==> config.mk <==
export PLATFORM = ihp-sg13g2
export DESIGN_NAME = i40xx_pc_stack
export DESIGN_NICKNAME = d
export VERILOG_FILES = /design/src/rtl/i40xx_pc_stack.sv
export SDC_FILE = /design/constraint.sdc
export NUM_CORES = 1
export LEC_CHECK = 0
export ABC_CLOCK_PERIOD_IN_PS = 1700
export BUFFER_PORTS_ARGS = -buffer_cell sg13g2_buf_2
export CAP_MARGIN = 40
export CORE_UTILIZATION = 48
export DETAILED_ROUTE_END_ITERATION = 6
export PLACE_DENSITY = 0.75
export SLEW_MARGIN = 20
export SYNTH_ARGS = -nofsm -noshare
export SYNTH_HDL_FRONTEND = slang
export SYNTH_SLANG_ARGS = --single-unit
==> constraint.sdc <==
create_clock -name cp2 -period 1.7 [get_ports cp2]
set_input_delay 0.17 -clock cp2 [delete_from_list [all_inputs] [get_ports cp2]]
set_output_delay 0.17 -clock cp2 [all_outputs]
set_load 0.05 [all_outputs]
==> src/rtl/i40xx_pc_stack.sv <==
// i40xx_pc_stack
// Program counter, return-address stack and machine-cycle sequencer for the
// 40xx-family core. A machine cycle lasts NA+5 clocks:
//   A1..A(NA) : PC is driven onto the bus one nibble per clock (low first)
//   M1, M2    : memory phases (opcode returned by ROM)
//   E1..E3    : execute; the decoder command is applied on the E3 edge.
//
// Ports
//   cp2        : clock, all state changes on its rising edge
//   reset      : synchronous active-high reset
//   sync       : high during E3
//   phase      : one-hot phase (A1..A(NA), M1, M2, E1, E2, E3); this is the
//                sequencer state and can be probed directly
//   addr_nib   : PC nibble during A phases, 0 otherwise
//   addr_valid : high during A phases
//   cmd        : 0 INC, 1 HOLD, 2 JLONG, 3 JSHORT, 4 CALL, 5 RET (6/7 = INC)
//   target     : jump/call target
//   instr_end  : instruction boundary marker from the decoder
//   int_req    : level interrupt request
//   ei / di    : enable / disable interrupt pulses (di wins)
//   clr_flags  : clears ovf/unf
//   pc         : address being fetched this machine cycle
//   depth      : number of valid stack entries
//   int_en     : interrupt enable
//   int_ack    : one-clock pulse after an interrupt is taken
//   ovf / unf  : sticky stack overflow / underflow
//
// Handshake: there is no valid/ready pair here; cmd, target and instr_end
// are treated as valid only in E3 and are ignored in every other phase.

module i40xx_pc_stack #(
   parameter int          ADDR_W  = 12,
   parameter int          DEPTH   = 3,
   parameter logic [15:0] INT_VEC = 16'h0003,
   localparam int         NA      = ADDR_W / 4,
   localparam int         NP      = NA + 5,
   localparam int         DW      = $clog2(DEPTH + 1)
) (
   input  logic              cp2,
   input  logic              reset,
   output logic              sync,
   output logic [NP-1:0]     phase,
   output logic [3:0]        addr_nib,
   output logic              addr_valid,
   input  logic [2:0]        cmd,
   input  logic [ADDR_W-1:0] target,
   input  logic              instr_end,
   input  logic              int_req,
   input  logic              ei,
   input  logic              di,
   input  logic              clr_flags,
   output logic [ADDR_W-1:0] pc,
   output logic [DW-1:0]     depth,
   output logic              int_en,
   output logic              int_ack,
   output logic              ovf,
   output logic              unf
);

   typedef logic [ADDR_W-1:0]            addr_t;
   typedef logic [DEPTH-1:0][ADDR_W-1:0] stack_t;

   localparam logic [2:0] CMD_HOLD   = 3'd1;
   localparam logic [2:0] CMD_JLONG  = 3'd2;
   localparam logic [2:0] CMD_JSHORT = 3'd3;
   localparam logic [2:0] CMD_CALL   = 3'd4;
   localparam logic [2:0] CMD_RET    = 3'd5;

   localparam int      E3       = NP - 1;
   localparam addr_t   VEC      = INT_VEC[ADDR_W-1:0];
   // Low byte of the address: JSHORT replaces it and keeps the page.
   localparam addr_t   LOW_MASK = addr_t'(8'hFF);
   localparam logic [DW-1:0] FULL = DW'(DEPTH);

   // Entry 0 is the top of stack; older entries sit at higher indices.
   stack_t stk;

   stack_t        stk_n;
   logic [DW-1:0] depth_n;
   addr_t         pc_n;
   addr_t         pc_inc;
   logic          ovf_ev;
   logic          unf_ev;
   logic          take_int;

   // Shift everything down one slot; the oldest entry falls off the end.
   function automatic stack_t push_stk(input stack_t s, input addr_t v);
      stack_t r;
      r = s;
      for (int i = DEPTH - 1; i > 0; i--) r[i] = s[i-1];
      r[0] = v;
      return r;
   endfunction

   // Shift everything up one slot; the vacated bottom slot becomes 0.
   function automatic stack_t pop_stk(input stack_t s);
      stack_t r;
      r = s;
      for (int i = 0; i < DEPTH - 1; i++) r[i] = s[i+1];
      r[DEPTH-1] = '0;
      return r;
   endfunction

   assign pc_inc = pc + addr_t'(1);

   // Next-state of pc/stack. The command is resolved first; an interrupt
   // taken in the same E3 then pushes the command's resulting pc, so a
   // CALL+interrupt is two pushes and a RET+interrupt is pop then push.
   always_comb begin
      stk_n    = stk;
      depth_n  = depth;
      pc_n     = pc;
      ovf_ev   = 1'b0;
      unf_ev   = 1'b0;
      take_int = 1'b0;
      if (phase[E3]) begin
         case (cmd)
            CMD_HOLD:   pc_n = pc;
            CMD_JLONG:  pc_n = target;
            CMD_JSHORT: pc_n = (pc & ~LOW_MASK) | (target & LOW_MASK);
            CMD_CALL: begin
               stk_n = push_stk(stk_n, pc_inc);
               if (depth_n == FULL) ovf_ev = 1'b1;
               else                 depth_n = depth_n + DW'(1);
               pc_n = target;
            end
            CMD_RET: begin
               if (depth_n == '0) begin
                  pc_n   = '0;
                  unf_ev = 1'b1;
               end else begin
                  pc_n    = stk_n[0];
                  stk_n   = pop_stk(stk_n);
                  depth_n = depth_n - DW'(1);
               end
            end
            default:    pc_n = pc_inc;
         endcase

         take_int = int_req & int_en & instr_end;
         if (take_int) begin
            stk_n = push_stk(stk_n, pc_n);
            if (depth_n == FULL) ovf_ev = 1'b1;
            else                 depth_n = depth_n + DW'(1);
            pc_n = VEC;
         end
      end
   end

   always_ff @(posedge cp2) begin
      if (reset) begin
         phase   <= NP'(1);
         pc      <= '0;
         stk     <= '0;
         depth   <= '0;
         int_en  <= 1'b0;
         int_ack <= 1'b0;
         ovf     <= 1'b0;
         unf     <= 1'b0;
      end else begin
         phase   <= {phase[NP-2:0], phase[NP-1]};
         pc      <= pc_n;
         stk     <= stk_n;
         depth   <= depth_n;
         int_ack <= take_int;
         // A fresh event beats a simultaneous clear.
         ovf     <= ovf_ev | (ovf & ~clr_flags);
         unf     <= unf_ev | (unf & ~clr_flags);
         // Taking an interrupt masks further ones, even against an ei pulse.
         if (take_int || di) int_en <= 1'b0;
         else if (ei)        int_en <= 1'b1;
      end
   end

   assign sync       = phase[E3];
   assign addr_valid = |phase[NA-1:0];

   always_comb begin
      addr_nib = 4'h0;
      for (int k = 0; k < NA; k++) begin
         if (phase[k]) addr_nib = pc[4*k +: 4];
      end
   end

endmodule

==> results of run 1 <==
final timing paths:
kind                  start        to  slack, ps  depth (start not counted)
setup / recovery   depth[1]   stk[31]        160                          7
hold / removal    clr_flags       unf         60                          4
setup reg to reg   depth[1]   stk[31]        160                          7
hold reg to reg    phase[6]  phase[7]        270                          1
sequential cells by signal (all words and copies together), names as in the netlist:
| register | flops |
|---|---|
| stk | 36 |
| pc | 12 |
| phase | 8 |
| depth | 2 |
| int_ack | 1 |
| int_en | 1 |
| ovf | 1 |
| unf | 1 |
final cells by class:
type	count	area [um^2]	share of cell area
Clock buffer	17	391.9	0.04523
Clock inverter	2	10.89	0.001256
Inverter	45	244.9	0.02827
Multi-Input combinational cell	361	3578	0.4129
Sequential cell	62	3037	0.3505
Tie cell	62	450.0	0.05193
Timing Repair Buffer	114	952.6	0.1099
worst max-delay path, delay by kind of cell (launching register included):
family                 cells  cell delay, ps
AO/OA/AOI/OAI              4             760
buffers and inverters      2             260
flip-flops                 1             230
AND/OR/NAND/NOR            1             140
placed cells by master (no fill, tap or decap), types with 7 or more instances in the layout:
| cell type | n |
|---|---|
| a21o_1 | 7 |
| a21oi_1 | 42 |
| a221oi_1 | 27 |
| a22oi_1 | 40 |
| and2_1 | 7 |
| buf_1 | 53 |
| buf_2 | 59 |
| buf_8 | 16 |
| dfrbpq_1 | 62 |
| inv_1 | 47 |
| nand2_1 | 42 |
| nand2b_1 | 11 |
| nand3_1 | 11 |
| nand3b_1 | 10 |
| nor2_1 | 25 |
| nor2b_1 | 14 |
| nor3_1 | 24 |
| o21ai_1 | 69 |
| tiehi | 62 |
| xnor2_1 | 8 |
power by group:
part	switching [mW]	internal [mW]	total, mW
logic	0.124	0.0556	0.180
registers	0.00361	1.98	1.98
clock network	0.438	0.712	1.15
kinds of logic (layout without fill, tap and decap cells):
kind of cell	after synthesis	count (layout)
AOI/OAI and AO/OA	187	187
xor gates and xnor gates	11	11
buffers and inverters	100	178
DFF	62	62
muxes	1	1
other	1	62
and+or+nand+nor	162	162
through the flow:
step,instances,hold WS [ps]
2_1_floorplan,585,230.7
3_3_place_gp,642,258.6
3_5_place_dp,642,263.5
4_1_cts,663,39.23
5_1_grt,663,70.64
6_report,663,61.43
per-layer routing:
| metal | vias up | wire length [um] |
|---|---|---|
| Metal5 | - | 11 |
| Metal4 | 4 | 1200 |
| Metal3 | 190 | 7300 |
| Metal2 | 1969 | 8745 |
| Metal1 | 2123 | - |
what timing repair did:
| action | CTS | global route |
|---|---|---|
| setup endpoints to repair | 0 | 0 |
| endpoints found under the hold margin | 1 | 0 |
| hold buffers | 2 | 0 |
==> results.py, run 1 <==
metrics = {
    "run_status": {
        "status": "finished with violations",
        "violations": "max-fanout violations",
    },
    "worst_setup_path": {
        "slowest_stage": "o21ai_1",
        "worstPathArrival_ps": 1740,
        "cp.required_ps": 1910,
        "cp-start-kind": "flip-flop",
        "slowest_delay_ps": 360,
        "end_kind": "flip-flop",
        "path_class": "reg -> reg",
        "worstPathMaxFanout": 8,
        "path_cells": "nand2b_1, o21ai_1, a21oi_2, buf_1, buf_1, o21ai_1, a21oi_1",
    },
    "timing": {
        "slew_viol_final": 0,
        "drv_fanout": 1,
        "setup-violations-final": 0,
        "max_freq_ghz": 0.6501,
        "finalClockSkew_ps": 7.637,
        "period_share": 0.9048,
        "max-slew-margin-rel": 0.8314,
        "finalSetupTns_ps": 0,
        "hold_viol_final": 0,
        "period_needed_ps": 1538,
        "rsz0062_at_grt": "no",
        "fin_ws_ps": 161.8,
        "worstMarginPinSlew_ps": 422.9,
    },
    "detailed_routing": {
        "vias_per_cell": 6.465,
        "drt_pass1_iterations": 5,
        "drt_first_iter_violations": 493,
        "routed_wl_mm": 17.26,
        "drcViolationCount": 0,
        "antenna_left": 0,
        "dr_total_vias": 4286,
        "wl_per_cell_um": 26.03,
    },
    "yosys": {
        "synth.cell_area_um2": 7466,
        "synth.mux.area_fraction": 0.002431,
        "synth_area_leaders": "dfrbpq_1 41%, o21ai_1 8.4%, a22oi_1 5.8%, a221oi_1 5.3%, a21oi_1 5.1%",
        "synth_cells": 524,
        "ys_warn_count": 1,
        "synth_compound_area_frac": 0.2613,
        "ys_seq_area_frac": 0.4069,
        "syn_avg_cell_area_um2": 14.25,
        "ys_types": 34,
        "ys_ff_latch": 62,
        "synth_area_leader_cell": "dfrbpq_1",
        "yosys.area_share.simple": 0.1940,
        "synth_ff_type": "dfrbpq_1",
        "synth_most_common_cell": "o21ai_1",
        "synth_commonest_cells": "69 x o21ai_1, 62 x dfrbpq_1, 45 x inv_1",
        "synth_comb_area_leader": "compound AO/OA/AOI/OAI gates",
        "synthXorXnorAreaFrac": 0.02139,
        "synth_top_cell_area_share": 0.4069,
    },
    "die": {
        "dieWidth_um": 159.7,
        "die_h_um": 159.7,
        "num_rows": 32,
        "initial_core_util": 0.4965,
        "ioPinCount": 54,
        "core_area_um2": 15040,
        "n_tap_cell": 0,
        "die_area_um2": 25510,
    },
    "final_layout": {
        "drive_gt1_frac": 0.1237,
        "antennaDiodeCount": 0,
        "finish.utilization": 0.5763,
        "final_nets": 685,
        "area_growth_syn_to_layout_pct": 16.06,
        "final_area_um2": 8666,
        "fill_cells": 859,
    },
    "grt": {
        "grt_pass1_wl_mm": 27.78,
        "antenna_found_initial": 0,
        "metal2_usage": 0.2480,
        "use_metal3": 0.1383,
        "top_usage_layer": "Metal2",
        "gr-total-overflow": 0,
        "grt_pass1_vias": 4151,
        "track_usage": 0.09427,
        "grt_max_degree": 17,
        "use_metal4": 0.004793,
    },
    "cts": {
        "cts.sinks": 62,
        "cts_setup_buffers": 0,
        "root_buffer": "buf_4",
        "cts_resized": 0,
        "insertion_delay_ps": 340,
        "clock_path_buffers": 2,
        "h-tree-depth": 4,
        "clkTransAtPathRegs_ps": 40,
        "tritoncts": "done",
        "cts_buffers": 17,
    },
    "pwr": {
        "leakage_nw": 430.2,
        "power_mw": 3.313,
        "ir_drop_mv": 5.151,
        "power.density_nw_per_um2": 382.3,
    },
    "hold_path": {
        "hold_path_class": "in -> reg",
    },
    "job": {
        "drv_cap": 0,
    },
    "placement": {
        "preCtsSetupSlack_ps": 194.5,
        "dpl_cell_area_um2": 8230,
        "port_buffers": 53,
        "dp_hpwl_mm": 13.49,
        "gp_congestion": 0.5322,
    },
}
No activity file was read; power rests on OpenSTA's default activity.
==> run 2: changes to the inputs <==
--- a/config.mk
+++ b/config.mk
@@ -10,7 +10,7 @@
 export CAP_MARGIN = 40
 export CORE_UTILIZATION = 48
 export DETAILED_ROUTE_END_ITERATION = 6
-export PLACE_DENSITY = 0.75
+export PLACE_DENSITY = 0.69
 export SLEW_MARGIN = 20
 export SYNTH_ARGS = -nofsm -noshare
 export SYNTH_HDL_FRONTEND = slang
==> results.py, run 2 (synthesis gave the netlist of run 1 again) <==
metrics = {
    "die": {
        "die_h_um": 159.7,
        "initial_core_util": 0.4965,
        "core_area_um2": 15040,
        "ioPinCount": 54,
        "n_tap_cell": 0,
        "num_rows": 32,
        "dieWidth_um": 159.7,
        "die_area_um2": 25510,
    },
    "timing": {
        "worstMarginPinSlew_ps": 415.3,
        "finalSetupTns_ps": 0,
        "hold_viol_final": 0,
        "period_needed_ps": 1513,
        "setup-violations-final": 0,
        "max_freq_ghz": 0.6610,
        "fin_ws_ps": 187.1,
        "finalClockSkew_ps": 4.506,
        "max-slew-margin-rel": 0.8344,
        "slew_viol_final": 0,
        "drv_fanout": 1,
        "period_share": 0.8900,
        "rsz0062_at_grt": "no",
    },
    "detailed_routing": {
        "drt_first_iter_violations": 290,
        "vias_per_cell": 6.234,
        "antenna_left": 0,
        "dr_wl_metal3_mm": 7.505,
        "dr_total_vias": 4152,
        "wl_metal2_mm": 8.566,
        "routed_wl_mm": 16.74,
        "drcViolationCount": 0,
        "dr_wl_metal4_um": 663,
        "wl_per_cell_um": 25.13,
        "dr.max_layer_used": "Metal4",
        "drt_pass1_iterations": 4,
    },
    "worst_setup_path": {
        "end_kind": "flip-flop",
        "path_class": "reg -> reg",
        "worstPathMaxFanout": 8,
        "r2r-end": "stk[9]",
        "reg2reg_setup_slack_ps": 190,
        "cp-start-kind": "flip-flop",
        "cp.required_ps": 1910,
        "r2r_cells": 7,
        "crit_path_end": "stk[9]",
        "r2r_start": "depth[1]",
        "worstPathArrival_ps": 1720,
        "cp-startpoint": "depth[1]",
    },
    "cts": {
        "insertion_delay_ps": 330,
        "cts_setup_buffers": 0,
        "cts_buffers": 17,
        "cts.sinks": 62,
        "h-tree-depth": 4,
        "root_buffer": "buf_4",
        "clkTransAtPathRegs_ps": 30,
        "clock_path_buffers": 2,
        "tritoncts": "done",
    },
    "placement": {
        "port_buffers": 53,
        "gp_congestion": 0.5272,
        "dp_hpwl_mm": 13.16,
        "preCtsSetupSlack_ps": 195.8,
    },
    "grt": {
        "track_usage": 0.09077,
        "grt_pass1_wl_mm": 26.96,
        "grt_pass1_vias": 4203,
        "grt_max_degree": 17,
        "gr-total-overflow": 0,
        "antenna_found_initial": 0,
    },
    "hold_path": {
        "hold_path_class": "in -> reg",
    },
    "final_layout": {
        "mostFrequentLayoutCell": "o21ai_1",
        "final_cell_mix": "69 x o21ai_1, 62 x dfrbpq_1, 62 x tiehi",
        "top_regs": "stk (36), pc (12), phase (8)",
        "antennaDiodeCount": 0,
        "largest_register_ffs": 36,
        "area_growth_syn_to_layout_pct": 16.33,
        "final_nets": 688,
        "largest_register": "stk",
        "drive_gt1_frac": 0.1171,
    },
    "job": {
        "drv_cap": 0,
    },
    "run_status": {
        "status": "finished with violations",
        "violations": "max-fanout violations",
    },
    "pwr": {
        "ir_drop_mv": 4.337,
        "power.density_nw_per_um2": 379.9,
        "leakage_nw": 428.5,
    },
}
run 2: per-stage QoR:
step	power [mW]	area (um^2)	instances	utilization	hold slack (ps)
2_1_floorplan	2.122	7909	585	-	230.7
3_3_place_gp	2.172	8266	646	0.5497	259.2
3_5_place_dp	2.175	8266	646	0.5497	265.3
4_1_cts	3.311	8686	666	0.5776	10.26
5_1_grt	3.404	8686	666	0.5776	15.83
6_report	3.300	8686	666	0.5776	22.75
run 2: worst max-delay path, cell delays in order (launching register included):
cell and delay [ps]:
dfrbpq_1 230, nand2b_1 140, o21ai_1 360, buf_1 240
a22oi_1 90, o21ai_1 80, or2_1 110, and4_1 150
run 2: metal layers:
| metal | global-route usage | vias to the layer above |
|---|---|---|
| Metal2 | 0.2295 | 1909 |
| Metal3 | 0.1417 | 123 |
| Metal5 | 0 | - |
| Metal4 | 0.002663 | 0 |
| Metal1 | - | 2120 |
run 2: how the worst min path moves through the flow:
stage / end / startpoint / depth (start not counted) / slack (ps)
finish: int_en / ei / 3 / 20
global route: int_en / ei / 3 / 20
CTS: int_en / ei / 3 / 10
detailed placement: phase[6] / phase[5] / 1 / 270
global placement: phase[6] / phase[5] / 1 / 260
floorplan: int_en / di / 1 / 230
run 2: area by class of cell:
type | instances | area, um^2
Timing Repair Buffer | 117 | 972.5
Inverter | 45 | 244.9
Tie cell | 62 | 450.0
Multi-Input combinational cell | 361 | 3578
Sequential cell | 62 | 3037
Fill cell | 864 | 6352
Clock buffer | 17 | 391.9
Clock inverter | 2 | 10.89
run 2: what timing repair did:
item,in CTS,in global routing
hold endpoints to repair,1,0
hold buffers,1,0
resized for setup,0,0
run 2: power by group:
group / total, mW / switching [mW] / internal [mW]
Combinational: 0.178 / 0.122 / 0.0555
Sequential: 1.98 / 0.00353 / 1.98
Clock: 1.14 / 0.427 / 0.711
==> run 3: changes to the inputs <==
--- a/config.mk
+++ b/config.mk
@@ -11,6 +11,7 @@
 export CORE_UTILIZATION = 48
 export DETAILED_ROUTE_END_ITERATION = 6
 export PLACE_DENSITY = 0.69
+export SETUP_SLACK_MARGIN = 0.5
 export SLEW_MARGIN = 20
 export SYNTH_ARGS = -nofsm -noshare
 export SYNTH_HDL_FRONTEND = slang
==> results.py, run 3 (synthesis gave the netlist of run 1 again) <==
metrics = {
    "timing": {
        "fin_ws_ps": 354.7,
        "finalClockSkew_ps": 5.571,
        "period_share": 0.7914,
        "drv_fanout": 1,
        "period_needed_ps": 1345,
        "finalSetupTns_ps": 0,
        "worstMarginPinSlew_ps": 343.6,
        "max-slew-margin-rel": 0.8630,
        "holdWs_ps": 35.75,
        "hold_viol_final": 0,
        "setup-violations-final": 0,
        "slew_viol_final": 0,
        "rsz0062_at_grt": "yes",
        "max_freq_ghz": 0.7433,
    },
    "detailed_routing": {
        "drt_first_iter_violations": 464,
        "dr_total_vias": 4593,
        "drt_pass1_iterations": 5,
        "drcViolationCount": 0,
        "wl_per_cell_um": 25.15,
        "routed_wl_mm": 18.51,
        "vias_per_cell": 6.240,
        "antenna_left": 0,
    },
    "final_layout": {
        "top_regs": "stk (36), pc (12), phase (8)",
        "final_nets": 745,
        "mostFrequentLayoutCell": "buf_1",
        "largest_register": "stk",
        "drive_gt1_frac": 0.2065,
        "largest_register_ffs": 36,
        "final_cell_mix": "95 x buf_1, 71 x buf_2, 69 x o21ai_1",
        "finish.utilization": 0.6433,
        "area_growth_syn_to_layout_pct": 29.57,
        "antennaDiodeCount": 0,
    },
    "die": {
        "core_area_um2": 15040,
        "n_tap_cell": 0,
        "ioPinCount": 54,
        "initial_core_util": 0.4965,
        "die_h_um": 159.7,
        "die_area_um2": 25510,
        "num_rows": 32,
        "dieWidth_um": 159.7,
    },
    "worst_setup_path": {
        "slowest_delay_ps": 200,
        "cp_top_family": "buffers and inverters",
        "path_class": "reg -> reg",
        "cp-start-kind": "flip-flop",
        "crit_buf_inv": 5,
        "end_kind": "flip-flop",
        "path_cells": "nand2b_1, o21ai_1, buf_1, buf_2, buf_8, buf_16, a22oi_1, o21ai_1, buf_1, o21ai_1, o21ai_1",
        "cp.required_ps": 1900,
        "slowest_stage": "dfrbpq_2",
        "worst_path_most_repeated_cell": "o21ai_1",
        "worstPathMaxFanout": 8,
        "worstPathArrival_ps": 1550,
    },
    "run_status": {
        "status": "finished with violations",
        "violations": "max-fanout violations",
    },
    "grt": {
        "grt_pass1_vias": 4429,
        "grt_max_degree": 17,
        "track_usage": 0.09663,
        "grt_pass1_wl_mm": 28.81,
        "gr-total-overflow": 0,
        "antenna_found_initial": 0,
    },
    "hold_path": {
        "hold_path_class": "in -> reg",
    },
    "cts": {
        "insertion_delay_ps": 340,
        "tritoncts": "done",
        "cts.sinks": 62,
        "clkTransAtPathRegs_ps": 30,
        "cts_buffers": 17,
        "h-tree-depth": 4,
        "clock_path_buffers": 2,
        "root_buffer": "buf_4",
    },
    "placement": {
        "port_buffers": 53,
        "dp_hpwl_mm": 13.22,
        "gp_congestion": 0.5177,
        "preCtsSetupSlack_ps": 183.6,
    },
    "pwr": {
        "power_mw": 3.471,
        "leakage_nw": 389.2,
        "power.density_nw_per_um2": 358.8,
        "ir_drop_mv": 4.797,
    },
    "job": {
        "drv_cap": 0,
    },
}
[run 3: stage by stage]
stage,std cells,area [um^2]
floorplan,585,7956
global placement,644,8286
detailed placement,644,8286
CTS,718,9341
global route,736,9674
finish,736,9674
[run 3: worst paths after layout]
path / startpoint / end / slack [ps] / cells after the start
worst max-delay path: depth[1] / stk[21] / 350 / 11
worst min-delay path: reset / stk[23] / 40 / 2
worst max register to register: depth[1] / stk[21] / 350 / 11
worst min register to register: phase[6] / phase[7] / 270 / 1
[run 3: repair_timing]
item | in CTS | in global routing
hold endpoints to repair | 1 | 1
gates resized for setup | 40 | 39
endpoints found under the setup margin | 50 | 54
pin swaps | 29 | 65
setup buffers | 41 | 17
hold buffers | 1 | 1
[run 3: layout make-up]
type	count	area, um^2
multi-input combinational	361	3681
inverter	45	274.0
sequential	62	3059
clock buffer	30	486.3
clock inverter	2	10.89
tie	62	450.0
fill	794	5363
timing repair buffer	174	1713
[run 3: routing by layer]
layer,track usage,up-vias,wire [um]
Metal1,-,2256,-
Metal2,0.2494,2101,9388
Metal3,0.1484,232,7865
Metal4,0.0008876,4,1226
Metal5,0,-,29
[run 3: power breakdown]
part	internal, mW	switching [mW]
sequential	1.98	0.00379
combinational	0.0814	0.132
clock	0.798	0.473
